Note: the PDK is modified. The flow below ran on IHP SG13G2 with a modified .lib file, in which the cells' delays, pin capacitances and power were randomly rescaled. The results are therefore not those of the original IHP SG13G2. The other PDK files (.lef, .gds, wire RC) are unchanged.

--- config.mk ---
export PLATFORM = ihp-sg13g2
export DESIGN_NAME = digital_demodulator
export DESIGN_NICKNAME = d
export VERILOG_FILES = /design/src/rtl/digital_demodulator.sv
export SDC_FILE = /design/constraint.sdc
export NUM_CORES = 1
export LEC_CHECK = 0
export ABC_AREA = 1
export ABC_CLOCK_PERIOD_IN_PS = 1350
export BUFFER_PORTS_ARGS = -buffer_cell sg13g2_buf_1
export CAP_MARGIN = 20
export CORE_MARGIN = 24
export CORE_UTILIZATION = 50
export DETAILED_ROUTE_END_ITERATION = 12
export HOLD_SLACK_MARGIN = 0.03
export LIB_FILES = /design/modified/sg13g2_stdcell_typ_1p20V_25C.lib
export PLACE_DENSITY = 0.79
export SETUP_SLACK_MARGIN = 0.4
export SYNTH_ARGS = -nofsm -noshare
export SYNTH_HDL_FRONTEND = slang
export SYNTH_SLANG_ARGS = --single-unit
--- constraint.sdc ---
create_clock -name i_clk -period 1.35 [get_ports i_clk]
set_input_delay 0.27 -clock i_clk [delete_from_list [all_inputs] [get_ports i_clk]]
set_output_delay 0.27 -clock i_clk [all_outputs]
set_load 0.1 [all_outputs]
--- src/rtl/digital_demodulator.sv ---
// rtl/digital_demodulator.sv - hard-decision BPSK/QPSK/16QAM/64QAM demapper with serial bit output
module digital_demodulator #(
    parameter int TH16     = 162,
    parameter int TH64_LO  = 79,
    parameter int TH64_MID = 158,
    parameter int TH64_HI  = 237,
    parameter int CNT_W    = 16
) (
    input  logic             i_clk,
    input  logic             i_rst_n,
    input  logic [1:0]       i_mod,
    input  logic             i_sym_vld,
    output logic             o_sym_rdy,
    input  logic [11:0]      i_i,
    input  logic [11:0]      i_q,
    output logic             o_data,
    output logic             o_data_vld,
    input  logic             i_data_rdy,
    output logic [CNT_W-1:0] o_sym_cnt
);

    typedef enum logic {
        S_IDLE  = 1'b0,
        S_SHIFT = 1'b1
    } state_t;

    localparam logic [11:0] L_TH16     = 12'(TH16);
    localparam logic [11:0] L_TH64_LO  = 12'(TH64_LO);
    localparam logic [11:0] L_TH64_MID = 12'(TH64_MID);
    localparam logic [11:0] L_TH64_HI  = 12'(TH64_HI);

    state_t           r_state;
    state_t           w_next;
    logic [5:0]       r_bits;
    logic [2:0]       r_left;
    logic [CNT_W-1:0] r_cnt;

    logic [11:0] w_abs_i;
    logic [11:0] w_abs_q;
    logic        w_sgn_i;
    logic        w_sgn_q;
    logic [5:0]  w_dec;
    logic [2:0]  w_n;
    logic        w_accept;
    logic        w_xfer;

    // -2048 has no positive 12-bit counterpart, so it saturates to 2047
    function automatic logic [11:0] f_abs(input logic [11:0] v);
        if (!v[11]) begin
            return v;
        end else if (v == 12'h800) begin
            return 12'h7FF;
        end else begin
            return ~v + 12'd1;
        end
    endfunction

    assign w_abs_i = f_abs(i_i);
    assign w_abs_q = f_abs(i_q);
    assign w_sgn_i = ~i_i[11];
    assign w_sgn_q = ~i_q[11];

    // Decisions are left-aligned so the first bit to send always sits in bit 5
    always_comb begin
        w_dec = 6'b0;
        w_n   = 3'd1;
        case (i_mod)
            2'd0: begin
                w_dec = {w_sgn_i, 5'b0};
                w_n   = 3'd1;
            end
            2'd1: begin
                w_dec = {w_sgn_i, w_sgn_q, 4'b0};
                w_n   = 3'd2;
            end
            2'd2: begin
                w_dec = {w_sgn_i, (w_abs_i < L_TH16),
                         w_sgn_q, (w_abs_q < L_TH16), 2'b0};
                w_n   = 3'd4;
            end
            default: begin
                w_dec = {w_sgn_i, (w_abs_i < L_TH64_MID),
                         (w_abs_i >= L_TH64_LO) && (w_abs_i < L_TH64_HI),
                         w_sgn_q, (w_abs_q < L_TH64_MID),
                         (w_abs_q >= L_TH64_LO) && (w_abs_q < L_TH64_HI)};
                w_n   = 3'd6;
            end
        endcase
    end

    assign w_accept = (r_state == S_IDLE) && i_sym_vld;
    assign w_xfer   = (r_state == S_SHIFT) && i_data_rdy;

    always_comb begin
        w_next = r_state;
        case (r_state)
            S_IDLE: begin
                if (w_accept) begin
                    w_next = S_SHIFT;
                end
            end
            default: begin
                if (w_xfer && (r_left == 3'd1)) begin
                    w_next = S_IDLE;
                end
            end
        endcase
    end

    always_ff @(posedge i_clk) begin
        if (!i_rst_n) begin
            r_state <= S_IDLE;
        end else begin
            r_state <= w_next;
        end
    end

    always_ff @(posedge i_clk) begin
        if (!i_rst_n) begin
            r_bits <= 6'b0;
            r_left <= 3'd0;
            r_cnt  <= '0;
        end else if (w_accept) begin
            r_bits <= w_dec;
            r_left <= w_n;
            r_cnt  <= r_cnt + 1'b1;
        end else if (w_xfer) begin
            r_bits <= {r_bits[4:0], 1'b0};
            r_left <= r_left - 3'd1;
        end
    end

    assign o_data     = r_bits[5];
    assign o_data_vld = (r_state == S_SHIFT);
    assign o_sym_rdy  = (r_state == S_IDLE);
    assign o_sym_cnt  = r_cnt;

endmodule

--- ihp-sg13g2_excerpts/config.mk ---
# From ihp-sg13g2/config.mk (excerpt)
# The design's config.mk overrides what is set with ?=.
export DONT_USE_CELLS += \
sg13g2_lgcp_1 \
sg13g2_sighold \
sg13g2_slgcp_1 \
sg13g2_dfrbp_2
export IO_PLACER_V ?= Metal2
export IO_PLACER_H ?= Metal3
export MIN_ROUTING_LAYER    ?= Metal2
export MAX_ROUTING_LAYER    ?= Metal5
--- ihp-sg13g2_excerpts/tech.lef ---
# From ihp-sg13g2/lef/sg13g2_tech.lef (excerpt)
LAYER Metal1
  TYPE ROUTING ;
  DIRECTION HORIZONTAL ;
  PITCH 0.42 ;
  WIDTH 0.16 ;
END Metal1
LAYER Metal2
  TYPE ROUTING ;
  DIRECTION VERTICAL ;
  PITCH 0.48 ;
  WIDTH 0.20 ;
END Metal2
LAYER Metal3
  TYPE ROUTING ;
  DIRECTION HORIZONTAL ;
  PITCH 0.42 ;
  WIDTH 0.20 ;
END Metal3
LAYER Metal4
  TYPE ROUTING ;
  DIRECTION VERTICAL ;
  PITCH 0.48 ;
  WIDTH 0.20 ;
END Metal4
LAYER Metal5
  TYPE ROUTING ;
  DIRECTION HORIZONTAL ;
  PITCH 0.42 ;
  WIDTH 0.20 ;
END Metal5
# From ihp-sg13g2/lef/sg13g2_stdcell.lef (excerpt)
SITE CoreSite
  CLASS CORE ;
  SIZE 0.48 BY 3.78 ;
END CoreSite
--- ihp-sg13g2_excerpts/setRC.tcl ---
# From ihp-sg13g2/setRC.tcl (excerpt)
# Resistance in kohm and capacitance in pF, per um of wire. Final timing uses extracted values instead.
set_layer_rc -layer Metal2 -resistance 2.53519E-03 -capacitance 1.69121E-04
set_layer_rc -layer Metal3 -resistance 1.54329E-03 -capacitance 1.82832E-04
set_layer_rc -layer Metal4 -resistance 6.31424E-04 -capacitance 1.66454E-04
set_layer_rc -layer Metal5 -resistance 6.84051E-04 -capacitance 8.57431E-05
set_wire_rc -signal -resistance 2.07259E-03 -capacitance 1.73072E-04
set_wire_rc -clock -resistance 2.48603E-03 -capacitance 1.44812E-04
--- ihp-sg13g2_excerpts/modified/cells.lib ---
/* modified .lib: these are not the original PDK's values */
/* Excerpt of the modified library that the flow read. It holds, for a selection of cell families,
   the type with the most total area after synthesis of the first run. Some cells of the worst setup
   path after layout of the first run are included. Delay tables are given for some arcs of that
   path, cut to the rows and columns near its slews and loads. The other tables are samples, cut to
   their first index points. Everything else is left out. */
/* /design/modified/sg13g2_stdcell_typ_1p20V_25C.lib (modified) */
library (sg13g2_stdcell_typ_1p20V_25C) {
  delay_model : table_lookup;
  capacitive_load_unit (1,pf);
  leakage_power_unit : "1pW";
  time_unit : "1ns";
  voltage_unit : "1V";
  nom_voltage : 1.2;
  power_lut_template (POWER_7x7ds1) {
    variable_1 : input_transition_time;
    variable_2 : total_output_net_capacitance;
  }
  lu_table_template (TIMING_DELAY_7x7ds1) {
    variable_1 : input_net_transition;
    variable_2 : total_output_net_capacitance;
  }
  power_lut_template (passive_POWER_7x1ds1) {
    variable_1 : input_transition_time;
  }
  cell (sg13g2_a21oi_1) {
    area : 9.072;
    cell_leakage_power : 82.4234;
    pin (Y) {
      direction : "output";
      function : "!((A1*A2)+B1)";
      internal_power () {
        related_pin : "B1";
        rise_power (POWER_7x7ds1) {
          index_1 ("0.0186, 0.0966");
          index_2 ("0.001, 0.0234, 0.039");
          values ( \
            "0.00268983, 0.00322651, 0.003177", \
            "0.00261853, 0.00292801, 0.00298562" \
          );
        }
      }
    }
    pin (A1) {
      direction : "input";
      capacitance : 0.0036167;
    }
    pin (A2) {
      direction : "input";
      capacitance : 0.00365939;
    }
    pin (B1) {
      direction : "input";
      capacitance : 0.00345395;
    }
  }
  cell (sg13g2_a21oi_2) {
    area : 14.5152;
    pin (Y) {
      direction : "output";
      function : "!((A1*A2)+B1)";
      timing () {
        related_pin : "A1";
        timing_sense : negative_unate;
        timing_type : combinational;
        cell_rise (TIMING_DELAY_7x7ds1) {
          index_1 ("0.0186, 0.0966");
          index_2 ("0.001, 0.0468, 0.078");
          values ( \
            "0.043543, 0.18209, 0.274382", \
            "0.0686439, 0.215111, 0.307872" \
          );
        }
      }
    }
    pin (A1) {
      direction : "input";
      capacitance : 0.00697565;
    }
    pin (A2) {
      direction : "input";
      capacitance : 0.00729634;
    }
    pin (B1) {
      direction : "input";
      capacitance : 0.00676813;
    }
  }
  cell (sg13g2_buf_1) {
    area : 7.2576;
    cell_leakage_power : 77.2219;
    pin (X) {
      direction : "output";
      function : "A";
      timing () {
        related_pin : "A";
        timing_sense : positive_unate;
        timing_type : combinational;
        cell_fall (TIMING_DELAY_7x7ds1) {
          index_1 ("0.0186, 0.0966");
          index_2 ("0.001, 0.0234");
          values ( \
            "0.0574411, 0.117601", \
            "0.0931746, 0.154928" \
          );
        }
      }
    }
    pin (A) {
      direction : "input";
      capacitance : 0.00239919;
    }
  }
  cell (sg13g2_dfrbpq_1) {
    area : 48.9888;
    cell_leakage_power : 245.048;
    pin (Q) {
      direction : "output";
      function : "IQ";
      timing () {
        related_pin : "CLK";
        timing_sense : non_unate;
        timing_type : rising_edge;
        cell_rise (TIMING_DELAY_7x7ds1) {
          index_1 ("0.0186, 0.0966, 0.174");
          index_2 ("0.001, 0.0234");
          values ( \
            "0.115671, 0.163951", \
            "0.143473, 0.192179", \
            "0.162468, 0.211085" \
          );
        }
      }
    }
    pin (CLK) {
      direction : "input";
      capacitance : 0.00285277;
      internal_power () {
        rise_power (passive_POWER_7x1ds1) {
          index_1 ("0.0186, 0.0966, 0.174");
          values ( \
            "0.0114887, 0.0110869, 0.0111144" \
          );
        }
      }
    }
    pin (D) {
      direction : "input";
      capacitance : 0.00146221;
    }
    pin (RESET_B) {
      direction : "input";
      capacitance : 0.00523926;
    }
    ff (IQ,IQN) {
      clear : "RESET_B'";
      clocked_on : "CLK";
      next_state : "D";
    }
  }
  cell (sg13g2_inv_1) {
    area : 5.4432;
    cell_leakage_power : 46.6224;
    pin (Y) {
      direction : "output";
      function : "!(A)";
      timing () {
        related_pin : "A";
        timing_sense : negative_unate;
        timing_type : combinational;
        cell_rise (TIMING_DELAY_7x7ds1) {
          index_1 ("0.0186, 0.0966, 0.174");
          index_2 ("0.001, 0.0234");
          values ( \
            "0.0232381, 0.0959335", \
            "0.0450117, 0.143938", \
            "0.055889, 0.181964" \
          );
        }
      }
    }
    pin (A) {
      direction : "input";
      capacitance : 0.00255203;
    }
  }
  cell (sg13g2_nand2_1) {
    area : 7.2576;
    cell_leakage_power : 39.8103;
    pin (Y) {
      direction : "output";
      function : "!(A*B)";
      timing () {
        related_pin : "A";
        timing_sense : negative_unate;
        timing_type : combinational;
        cell_fall (TIMING_DELAY_7x7ds1) {
          index_1 ("0.0186, 0.0966");
          index_2 ("0.001, 0.0234");
          values ( \
            "0.0382896, 0.15766", \
            "0.0672226, 0.210311" \
          );
        }
      }
      internal_power () {
        related_pin : "B";
        rise_power (POWER_7x7ds1) {
          index_1 ("0.0186, 0.0966");
          index_2 ("0.001, 0.0234");
          values ( \
            "0.00289641, 0.00311548", \
            "0.00266989, 0.00291335" \
          );
        }
      }
    }
    pin (A) {
      direction : "input";
      capacitance : 0.00372285;
    }
    pin (B) {
      direction : "input";
      capacitance : 0.00384177;
    }
  }
  cell (sg13g2_nor2_1) {
    area : 7.2576;
    cell_leakage_power : 39.8033;
    pin (Y) {
      direction : "output";
      function : "!(A+B)";
      timing () {
        related_pin : "B";
        timing_sense : negative_unate;
        timing_type : combinational;
        cell_fall (TIMING_DELAY_7x7ds1) {
          index_1 ("0.0186, 0.0966, 0.174, 0.3294");
          index_2 ("0.001, 0.0234");
          values ( \
            "0.0304948, 0.102499", \
            "0.0600431, 0.166496", \
            "0.0758156, 0.214278", \
            "0.0957282, 0.285727" \
          );
        }
      }
    }
    pin (A) {
      direction : "input";
      capacitance : 0.00334475;
    }
    pin (B) {
      direction : "input";
      capacitance : 0.00321097;
    }
  }
  cell (sg13g2_o21ai_1) {
    area : 9.072;
    cell_leakage_power : 86.1152;
    pin (Y) {
      direction : "output";
      function : "!((A1+A2)*B1)";
      timing () {
        related_pin : "A2";
        timing_sense : negative_unate;
        timing_type : combinational;
        cell_rise (TIMING_DELAY_7x7ds1) {
          index_1 ("0.0186, 0.0966");
          index_2 ("0.001, 0.0234");
          values ( \
            "0.0660867, 0.244491", \
            "0.0993241, 0.284751" \
          );
        }
      }
    }
    pin (A1) {
      direction : "input";
      capacitance : 0.00320297;
    }
    pin (A2) {
      direction : "input";
      capacitance : 0.00317357;
    }
    pin (B1) {
      direction : "input";
      capacitance : 0.00304915;
    }
  }
  cell (sg13g2_or2_1) {
    area : 9.072;
    cell_leakage_power : 87.3202;
    pin (X) {
      direction : "output";
      function : "(A+B)";
      timing () {
        related_pin : "A";
        timing_sense : positive_unate;
        timing_type : combinational;
        cell_fall (TIMING_DELAY_7x7ds1) {
          index_1 ("0.0186, 0.0966");
          index_2 ("0.001, 0.0234");
          values ( \
            "0.0695462, 0.118032", \
            "0.091566, 0.140669" \
          );
        }
      }
    }
    pin (A) {
      direction : "input";
      capacitance : 0.00259219;
    }
    pin (B) {
      direction : "input";
      capacitance : 0.00241198;
    }
  }
  cell (sg13g2_tiehi) {
    area : 7.2576;
    cell_leakage_power : 35.4203;
    pin (L_HI) {
      direction : "output";
      function : "1";
    }
  }
  cell (sg13g2_xnor2_1) {
    area : 14.5152;
    cell_leakage_power : 148.023;
    pin (Y) {
      direction : "output";
      function : "!(A^B)";
      timing () {
        related_pin : "A";
        timing_sense : non_unate;
        timing_type : combinational;
        cell_rise (TIMING_DELAY_7x7ds1) {
          index_1 ("0.0966, 0.174");
          index_2 ("0.001, 0.0234");
          values ( \
            "0.102422, 0.273229", \
            "0.123809, 0.307959" \
          );
        }
      }
    }
    pin (A) {
      direction : "input";
      capacitance : 0.00550935;
    }
    pin (B) {
      direction : "input";
      capacitance : 0.00498654;
    }
  }
}
Results with the modified .lib:
The excerpt's cells in the synthesized netlist of the first run
Cells by type: dfrbpq_1 (count 26, total area 1273.7 µm²); nand2_1 (count 53, total area 384.7 µm²); a21oi_1 (count 34, total area 308.4 µm²); inv_1 (count 47, total area 255.8 µm²); nor2_1 (count 28, total area 203.2 µm²); o21ai_1 (count 21, total area 190.5 µm²); or2_1 (count 13, total area 117.9 µm²); xnor2_1 (count 8, total area 116.1 µm²); buf_1 (count 5, total area 36.3 µm²); a21oi_2 (count 1, total area 14.5 µm²); tiehi (count 1, total area 7.3 µm²); other types (16) (count 55, total area 647.7 µm²); total (count 292, total area 3556.2 µm²).

Slew, load and delay along the final worst setup path of the first run
With extracted wires. A load is pins plus wire; the timer also models wire resistance, so a delay can differ from the table's value at that load.

Path type: input-to-reg. Input arrival: 0.2700 ns.

Arc by arc: buf_1 (pins A->X, edges fall->fall, wire delay to the input 0.0001 ns, input slew 0.0001 ns, fanout 2, load 0.0066 pF, cell delay 0.0639 ns); or3_1 (pins A->X, edges fall->fall, wire delay to the input 0.0000 ns, input slew 0.0317 ns, fanout 3, load 0.0090 pF, cell delay 0.1232 ns); or4_2 (pins D->X, edges fall->fall, wire delay to the input 0.0001 ns, input slew 0.0380 ns, fanout 4, load 0.0193 pF, cell delay 0.1765 ns); o21ai_1 (pins A2->Y, edges fall->rise, wire delay to the input 0.0002 ns, input slew 0.0579 ns, fanout 1, load 0.0095 pF, cell delay 0.1522 ns); xnor2_1 (pins A->Y, edges rise->rise, wire delay to the input 0.0001 ns, input slew 0.1449 ns, fanout 3, load 0.0117 pF, cell delay 0.2010 ns); nor2_1 (pins B->Y, edges rise->fall, wire delay to the input 0.0001 ns, input slew 0.1668 ns, fanout 2, load 0.0086 pF, cell delay 0.1200 ns); nand2_1 (pins A->Y, edges fall->rise, wire delay to the input 0.0000 ns, input slew 0.0826 ns, fanout 2, load 0.0090 pF, cell delay 0.0878 ns); nand2_1 (pins A->Y, edges rise->fall, wire delay to the input 0.0001 ns, input slew 0.0799 ns, fanout 1, load 0.0049 pF, cell delay 0.0848 ns); or2_1 (pins A->X, edges fall->fall, wire delay to the input 0.0000 ns, input slew 0.0765 ns, fanout 1, load 0.0039 pF, cell delay 0.0923 ns); or2_1 (pins B->X, edges fall->fall, wire delay to the input 0.0000 ns, input slew 0.0234 ns, fanout 1, load 0.0075 pF, cell delay 0.0800 ns); a21oi_2 (pins A1->Y, edges fall->rise, wire delay to the input 0.0000 ns, input slew 0.0297 ns, fanout 1, load 0.0017 pF, cell delay 0.0493 ns).

Arrival time: 1.5019 ns. Required time: 1.4812 ns. Slack: -0.0207 ns.

Results with the modified .lib:
==> impl_metrics.ini, run 1 <==
[drt]
first_pass_iters = 4
antenna_left = 0
detail_route.wl_per_cell_um = 18.62
routed_wl_mm = 8.399
num_vias = 2261
viasPerCell = 5.013
routed-wl-metal4_um = 290
drc = 0
wl_metal2_mm = 5.041
drt_first_iter_violations = 92
metal3WireLength_mm = 3.066

[timing]
timing.fmax_ghz = 0.7295
relSlewSlack_pct = 90.45
skew_ns = 0.002240
final.period_utilization_pct = 101.5
worst_slew_pin_slew_ns = 0.2396
setup_ws_ns = -0.02073
rsz0062_at_grt = true
period_minus_slack_ns = 1.371
drv_fanout = 0
setup_viol = 3
slew_viol_final = 0
hold_viol = 0

[floorplanning]
die_h_um = 132.3
die_w_um = 132.3
initial_core_util_pct = 53.33
row_count = 21
io_pins = 49
taps = 0
core_area_um2 = 6668
die_area_um2 = 17510

[final_layout]
nFillCells = 275
seqCellArea_um2 = 1285
final_cells = 451
multiInputGateArea_um2 = 2203
final_common_cell = buf_1
final_cell_mix = buf_1 (92), nand2_1 (40), inv_1 (35)
area_growth_pct = 52.70
num-nets-final = 480
fin_util_pct = 81.44
drive_above_1_share_pct = 26.16
antenna_cells = 0

[power_and_ir_drop]
ir_drop_mv = 3.749
total_power_mw = 2.026
power_density_nw_per_um2 = 373.0
p_leak_nw = 75.24

[hold_path]
hold_depth = 2
hold_path_startpoint = o_sym_cnt[12]
holdPathEnd = o_sym_cnt[12]
hold_path.class = register to register

[placement]
portBuffers = 48
place_congestion = 0.5025
dp.cells = 409
dpl.hpwl_mm = 6.056

[critical_path]
cp_num_buf_inv = 1
reg2reg_slack_ns = 0.03
reg2regPathDepth = 9
arrival_ns = 1.50
slowest_delay_ns = 0.20
cp_slowest_cell = xnor2_1
end_kind = register
critPathKind = input pin to register
critPathMaxFanout = 4
r2r-end = o_sym_cnt[14]
r2r_start = o_sym_cnt[1]
path_cells = buf_1 -> or3_1 -> or4_2 -> o21ai_1 -> xnor2_1 -> nor2_1 -> nand2_1 -> nand2_1 -> or2_1 -> or2_1 -> a21oi_2
critPathTopFamily = simple AND/OR/NAND/NOR gates
critPathLaunch = i_q[1]
startpoint_type = input pin
required_ns = 1.48

[synth]
synth.distinct_cells = 27
synth_comb_area_leader = simple AND/OR/NAND/NOR gates
synth_xor_area_share_pct = 5.714
ys_seq_area_share_pct = 35.82
synth_warnings = 1
ys_ff_latch = 26
syn-cell-area_um2 = 3556
synth_mux_area_share_pct = 0
synth-simple-area-share_pct = 34.13
syn_inst = 292
synth_compound_area_share_pct = 15.92
syn_area_per_cell_um2 = 12.18

[global_routing]
track_usage_pct = 6.342
grt_first_pass_wirelength_mm = 13.10
grt_pass1_vias = 2280
antenna_found_initial = 0
grt_remaining_overflow = 0
grt_max_degree = 9

[clocking]
cts_buffers = 5
clock_latency_ns = 0.22
cts_tree = done
root_buffer = buf_4
cts.sinks = 26
cts_max_path_buffers = 2
htree_levels = 2
cts-hold-fix-buffers = 0
clkTransAtPathRegs_ns = 0.05

[job]
maxCapViolCount = 0

[run_status]
status = finished, violations left
violations = setup timing
-- cell families after synthesis --
group	count (synthesis)
AOI/OAI and AO/OA	60
xor gates and xnor gates	14
buffers and inverters	52
DFF	26
other	1
and+or+nand+nor	139
-- cell type report --
class	count	share of cell area (%)
timing repair buffer	131	25.06
sequential	26	23.66
inverter	47	5.446
tie	26	3.475
multi-input combinational	213	40.56
clock buffer	8	1.804
-- worst register-to-register path: stages, from the launching register on --
cell and delay (ns):
dfrbpq_2 0.16, nand2_2 0.07, or4_1 0.15, or4_1 0.15, or4_1 0.15, or4_1 0.17, nor2_2 0.15, nand2_2 0.13
inv_2 0.06, nor3_2 0.06
-- sequential cells by signal, indices dropped and copies added (netlist names) --
signal,count
o_data_vld,1
o_sym_cnt,16
r_bits,6
r_left,3
-- stage by stage --
step                      setup TNS, ns  hold WS, ns  worst slack [ns]  cell area, µm²
after global placement          -0.6213       0.2484           -0.1610            4453
after global routing            -0.4492       0.2846           -0.1326            5431
after CTS                             0       0.2614         0.0004697            4870
after floorplan                 -0.5176       0.2475           -0.1225            3798
final                          -0.05426       0.2612          -0.02073            5431
after detailed placement        -0.8978       0.2471           -0.2378            4453
-- worst max path at each step --
stage	depth (start not counted)	to	slack, ns
finish	11	r_bits[1]	-0.02
global route	10	r_bits[2]	-0.13
CTS	11	r_bits[1]	0.0005
detailed placement	11	r_bits[1]	-0.24
global placement	11	r_bits[0]	-0.16
floorplan	8	o_sym_cnt[14]	-0.12
-- metal layers --
layer	global-route usage, %	vias to the layer above	share of wire (%)
Metal1	-	1256	-
Metal4	0	0	3.5
Metal3	9.133	49	37
Metal5	0	-	0
Metal2	17.18	956	60
-- power by group --
part | switching (mW) | internal [mW] | total (mW)
logic | 0.253 | 0.248 | 0.501
clock network | 0.180 | 0.213 | 0.393
registers | 0.0153 | 1.12 | 1.13
total | 0.448 | 1.58 | 2.03
-- synth_stat cells, drive strengths merged --
library cell	n	area share, %
buf	5	1.0
xnor2	8	3.3
nor4	1	0.31
or4	10	4.2
nor2	29	6.0
nor3	8	2.0
inv	47	7.2
a21o	1	0.36
or2	14	3.6
a221oi	2	0.82
nand2	54	11
nand4	1	0.31
dfrbpq	26	36
a21oi	35	9.1
nand3	6	1.5
nor2b	4	1.0
or3	9	3.2
o21ai	21	5.4
xor2	6	2.4
a22oi	1	0.31
nand2b	3	0.77
tiehi	1	0.20
-- what timing repair did --
action                     4_1_cts  5_1_grt
hold endpoints to repair         0        0
setup buffers                   18       16
setup endpoints to repair       39       28
pin swaps                       16       35
gates resized for setup         54       65
Power figures use the tool's default switching activity.
==> inputs of run 2 (changes only) <==
- CORE_ASPECT_RATIO: unset -> 0.9
Results with the modified .lib:
==> impl_metrics.ini, run 2 (synthesis results as in run 1) <==
[timing]
holdWs_ns = 0.2777
slew_viol_final = 0
timing.fmax_ghz = 0.7512
drv_fanout = 0
rsz0062_at_grt = true
worst_slew_pin_slew_ns = 0.2387
relSlewSlack_pct = 90.48
skew_ns = 0.004917
setup_ws_ns = 0.01881
period_minus_slack_ns = 1.331
final.period_utilization_pct = 98.61
hold_viol = 0
setup_viol = 0

[global_routing]
grt_remaining_overflow = 0
grt_max_degree = 9
antenna_found_initial = 0
grt_pass1_vias = 2208
track_usage_pct = 6.059
grt_first_pass_wirelength_mm = 12.71

[drt]
wl_metal2_mm = 5.358
first_pass_iters = 4
detail_route.wl_per_cell_um = 19.98
viasPerCell = 5.245
num_vias = 2292
routed-wl-metal4_um = 369
antenna_left = 0
drt_first_iter_violations = 103
drc = 0
routed_wl_mm = 8.732
metal3WireLength_mm = 3.005

[placement]
portBuffers = 48
dpl.hpwl_mm = 5.943
place_area_um2 = 4473
post-place-ws_ns = -0.1970
place_congestion = 0.4817

[clocking]
cts_buffers = 5
clock_latency_ns = 0.22
htree_levels = 2
cts.sinks = 26
clkTransAtPathRegs_ns = 0.06
cts_max_path_buffers = 2
cts-hold-fix-buffers = 0
cts_tree = done
root_buffer = buf_4

[floorplanning]
io_pins = 49
initial_core_util_pct = 52.97
row_count = 20
taps = 0
die_w_um = 136.9
die_area_um2 = 17520
core_area_um2 = 6713
die_h_um = 128.0

[critical_path]
path_cells = buf_16 -> or3_1 -> or4_2 -> o21ai_1 -> xnor2_1 -> nor2_2 -> nand2_1 -> nand2_1 -> or2_1 -> or2_1 -> a21oi_2
critPathMaxFanout = 4
critPathLaunch = i_q[1]
arrival_ns = 1.46
cp_num_buf_inv = 1
end_kind = register
slowest_delay_ns = 0.22
startpoint_type = input pin
critPathTopFamily = simple AND/OR/NAND/NOR gates
cp_slowest_cell = xnor2_1
r2r_start = o_sym_cnt[1]
required_ns = 1.48
critPathKind = input pin to register

[hold_path]
hold_path.class = register to register
hold_path_startpoint = o_sym_cnt[15]

[final_layout]
fin_util_pct = 77.95
final_cell_mix = buf_1 (77), nand2_1 (39), inv_1 (37)
area_growth_pct = 47.14
largest_reg_flops = 16
drive_above_1_share_pct = 26.32
final_common_cell = buf_1
final_area_um2 = 5233
antenna_cells = 0
num-nets-final = 466

[run_status]
status = finished, final reports clean

[power_and_ir_drop]
total_power_mw = 1.988
p_leak_nw = 79.69
power_density_nw_per_um2 = 380.0
ir_drop_mv = 2.054

[job]
maxCapViolCount = 0
[run 2: changes by cell type in the layout (fill, tap and decap cells not counted), sizes merged]
cell	change
buf	-14
[run 2: where the power goes]
part / total [mW] / internal [mW] / switching [mW]
registers: 1.13 / 1.12 / 0.0161
clock network: 0.390 / 0.213 / 0.176
logic: 0.466 / 0.220 / 0.246
[run 2: timing repair]
item,4_1_cts,5_1_grt
setup buffers,13,5
resized for setup,49,61
endpoints found under the setup margin,39,26
pin swaps,12,28
endpoints found under the hold margin,0,0
[run 2: stage by stage]
step / setup TNS, ns / cells
after floorplan: -0.5176 / 317
final: 0 / 437
after detailed placement: -0.8788 / 411
after CTS: 0 / 432
after global placement: -0.6875 / 411
after global routing: -0.3610 / 437
[run 2: layout make-up]
type / instances / area, µm²
Timing Repair Buffer: 117 / 1190
Fill cell: 294 / 1481
Multi-Input combinational cell: 213 / 2183
Inverter: 47 / 288.5
Clock buffer: 8 / 97.98
Tie cell: 26 / 188.7
Sequential cell: 26 / 1285
[run 2: path summary, 6_finish.rpt]
path / endpoint / slack [ns] / cells after the start
worst max register to register: o_sym_cnt[14] / 0.02 / 9
worst max-delay path: r_bits[1] / 0.02 / 11
worst min-delay path: o_sym_cnt[15] / 0.28 / 2
worst min register to register: o_sym_cnt[15] / 0.28 / 2
[run 2: layer usage]
metal / GRT usage (%) / part of all wire [%]
Metal3: 8.358 / 34
Metal4: 0 / 4.2
Metal5: 0 / 0
Metal2: 17.13 / 61
[run 2: worst min-delay path: cells and delay by family, from the launching register on]
family                 cells  cell delay, ns
AOI/OAI and AO/OA          1            0.06
DFF                        1            0.14
buffers and inverters      1            0.06
==> inputs of run 3 (changes only) <==
--- a/config.mk
+++ b/config.mk
@@ -7,3 +7,2 @@
 export LEC_CHECK = 0
-export ABC_AREA = 1
 export ABC_CLOCK_PERIOD_IN_PS = 1350
@@ -13,3 +12,3 @@
 export CORE_MARGIN = 24
-export CORE_UTILIZATION = 50
+export CORE_UTILIZATION = 51
 export DETAILED_ROUTE_END_ITERATION = 12
@@ -17,3 +16,4 @@
 export LIB_FILES = /design/modified/sg13g2_stdcell_typ_1p20V_25C.lib
-export PLACE_DENSITY = 0.79
+export MAX_ROUTING_LAYER = Metal4
+export PLACE_DENSITY = 0.8
 export SETUP_SLACK_MARGIN = 0.4
--- a/constraint.sdc
+++ b/constraint.sdc
@@ -3,2 +3,2 @@
 set_output_delay 0.27 -clock i_clk [all_outputs]
-set_load 0.1 [all_outputs]
+set_load 0.01 [all_outputs]
Results with the modified .lib:
==> impl_metrics.ini, run 3 <==
[drt]
detail_route.wl_per_cell_um = 24.40
first_pass_iters = 4
viasPerCell = 5.996
drt_first_iter_violations = 333
routed_wl_mm = 10.98
antenna_left = 0
drc = 0
num_vias = 2698

[floorplanning]
die_h_um = 128.6
die_area_um2 = 17680
row_count = 20
taps = 0
initial_core_util_pct = 54.49
core_area_um2 = 6750
die_w_um = 137.5
io_pins = 49

[timing]
worst_slew_pin_slew_ns = 0.2745
period_minus_slack_ns = 1.422
hold_viol = 0
holdWs_ns = 0.2918
setup_viol = 3
setup_ws_ns = -0.07202
slew_viol_final = 0
rsz0062_at_grt = true
relSlewSlack_pct = 89.05
skew_ns = 0.004954
drv_fanout = 0
final.period_utilization_pct = 105.3
timing.fmax_ghz = 0.7032

[critical_path]
critPathTopFamily = simple AND/OR/NAND/NOR gates
r2r_start = o_sym_cnt[0]
required_ns = 1.49
end_kind = register
path_cells = and2_1 -> nand4_1 -> buf_2 -> buf_2 -> nor3_2 -> buf_2 -> buf_1 -> xor2_1 -> and2_1
cp_slowest_cell = and2_1
critPathKind = register to register
arrival_ns = 1.56
reg2regPathDepth = 9
cp_num_buf_inv = 4
path_common_cell = buf_2
startpoint_type = register
slowest_delay_ns = 0.16
reg2reg_slack_ns = -0.07
r2r-end = o_sym_cnt[9]
critPathMaxFanout = 3

[hold_path]
hold_path_startpoint = r_left[1]
hold_depth = 2
hold_path.class = register to register
holdPathEnd = r_left[1]

[clocking]
cts_max_path_buffers = 2
clock_latency_ns = 0.22
htree_levels = 2
clkTransAtPathRegs_ns = 0.06
cts-hold-fix-buffers = 0
cts_tree = done
cts.sinks = 26
cts_buffers = 5
root_buffer = buf_4

[power_and_ir_drop]
total_power_mw = 1.966
p_clk_share_pct = 20.1
seqPwrFrac_pct = 57.1
switching_share_pct = 21.02
ir_drop_mv = 5.897
combPwrFrac_pct = 22.9
p_leak_nw = 72.59
p_switching_uw = 413.4
p_int_mw = 1.553
power_density_nw_per_um2 = 350.1

[global_routing]
grt_remaining_overflow = 0
grt_pass1_vias = 2530
grt_max_degree = 9
grt_first_pass_wirelength_mm = 15.51
antenna_found_initial = 0
track_usage_pct = 10.46

[run_status]
violations = setup timing
status = finished, violations left

[final_layout]
antenna_cells = 0
final_common_cell = buf_1
area_growth_pct = 52.74
fin_util_pct = 83.23
final_cells = 450
final_cell_mix = buf_1 (104), buf_2 (34), o21ai_1 (30)
nFillCells = 252
drive_above_1_share_pct = 20.67
largest_reg_flops = 16
num-nets-final = 480

[placement]
dpl.hpwl_mm = 7.186
post-place-ws_ns = -0.1900
place_congestion = 0.6211
dp.cells = 423
portBuffers = 48

[synth]
synth_area_leaders = dfrbpq_1 (35%), o21ai_1 (7.4%), and2_1 (5.2%)
synth_top_area_share_pct = 34.63
yosys.area.top_type = dfrbpq_1
synth_warnings = 1
synth.distinct_cells = 29
syn_area_per_cell_um2 = 13.37
yosys_most_used_dff = dfrbpq_1
synth_most_common_cell = o21ai_1
ys_ff_latch = 26
syn-cell-area_um2 = 3678
synth_common_cells = o21ai_1 (30), dfrbpq_1 (26), and2_1 (21)
syn_inst = 275
ys_seq_area_share_pct = 34.63

[job]
maxCapViolCount = 0
[run 3: cell type report]
class | instances | area [µm²] | area share, %
Sequential cell | 26 | 1277 | 22.74
Inverter | 15 | 85.28 | 1.518
Timing Repair Buffer | 152 | 1526 | 27.16
Clock buffer | 7 | 90.72 | 1.615
Multi-Input combinational cell | 224 | 2449 | 43.60
Tie cell | 26 | 188.7 | 3.359
[run 3: kinds of logic (layout without fill, tap and decap cells)]
logic type / count (synthesis) / in the layout / synth area share [%]
muxes: 4 / 4 / 1.974
other: 1 / 26 / 0.1974
AOI/OAI and AO/OA: 62 / 62 / 16.72
xor gates and xnor gates: 20 / 20 / 7.894
and+or+nand+nor: 138 / 138 / 34.59
DFF: 26 / 26 / 34.63
buffers and inverters: 24 / 174 / 3.996
[run 3: how the worst max path moves through the flow]
stage / from / end / cells after the start
finish: o_sym_cnt[0] / o_sym_cnt[9] / 9
global route: o_sym_cnt[0] / o_sym_cnt[9] / 9
CTS: o_sym_cnt[0] / o_sym_cnt[13] / 8
detailed placement: i_sym_vld / o_sym_cnt[15] / 8
global placement: i_sym_vld / o_sym_cnt[15] / 8
floorplan: i_sym_vld / o_sym_cnt[15] / 6
[run 3: timing repair]
| item | in CTS | in global routing |
|---|---|---|
| setup buffers | 9 | 11 |
| endpoints found under the setup margin | 24 | 26 |
| gates cloned | 0 | 0 |
| pin swaps | 32 | 22 |
| gates resized for setup | 41 | 44 |
[run 3: through the flow]
| stage | area (µm²) | TNS (ns) |
|---|---|---|
| final | 5617 | -0.09280 |
| after global routing | 5617 | -1.237 |
| after CTS | 5276 | 0 |
| after detailed placement | 4830 | -1.750 |
| after global placement | 4830 | -1.187 |
| after floorplan | 3914 | -1.886 |
[run 3: worst register-to-register path, delay by kind of cell (launching register included)]
kind                   cells  stage delay [ns]
buffers and inverters      4             0.48
XOR/XNOR                   1             0.14
flip-flops                 1             0.15
AND/OR/NAND/NOR            4             0.57
[run 3: power groups by stage]
| stage | logic (mW) | registers [mW] | clock network, mW |
|---|---|---|---|
| 6_report | 0.449 | 1.12 | 0.395 |
| 5_1_grt | 0.479 | 1.12 | 0.419 |
| 4_1_cts | 0.366 | 1.12 | 0.384 |
| 3_5_place_dp | 0.317 | 1.14 | 0 |
| 3_3_place_gp | 0.308 | 1.14 | 0 |
| 2_1_floorplan | 0.181 | 1.14 | 0 |
[run 3: routing by layer]
layer / share of wire, % / wire (µm) / GRT usage, %
Metal5: 0 / 0 / -
Metal4: 6.2 / 684 / 0.05401
Metal3: 39 / 4330 / 10.96
Metal2: 54 / 5964 / 20.17
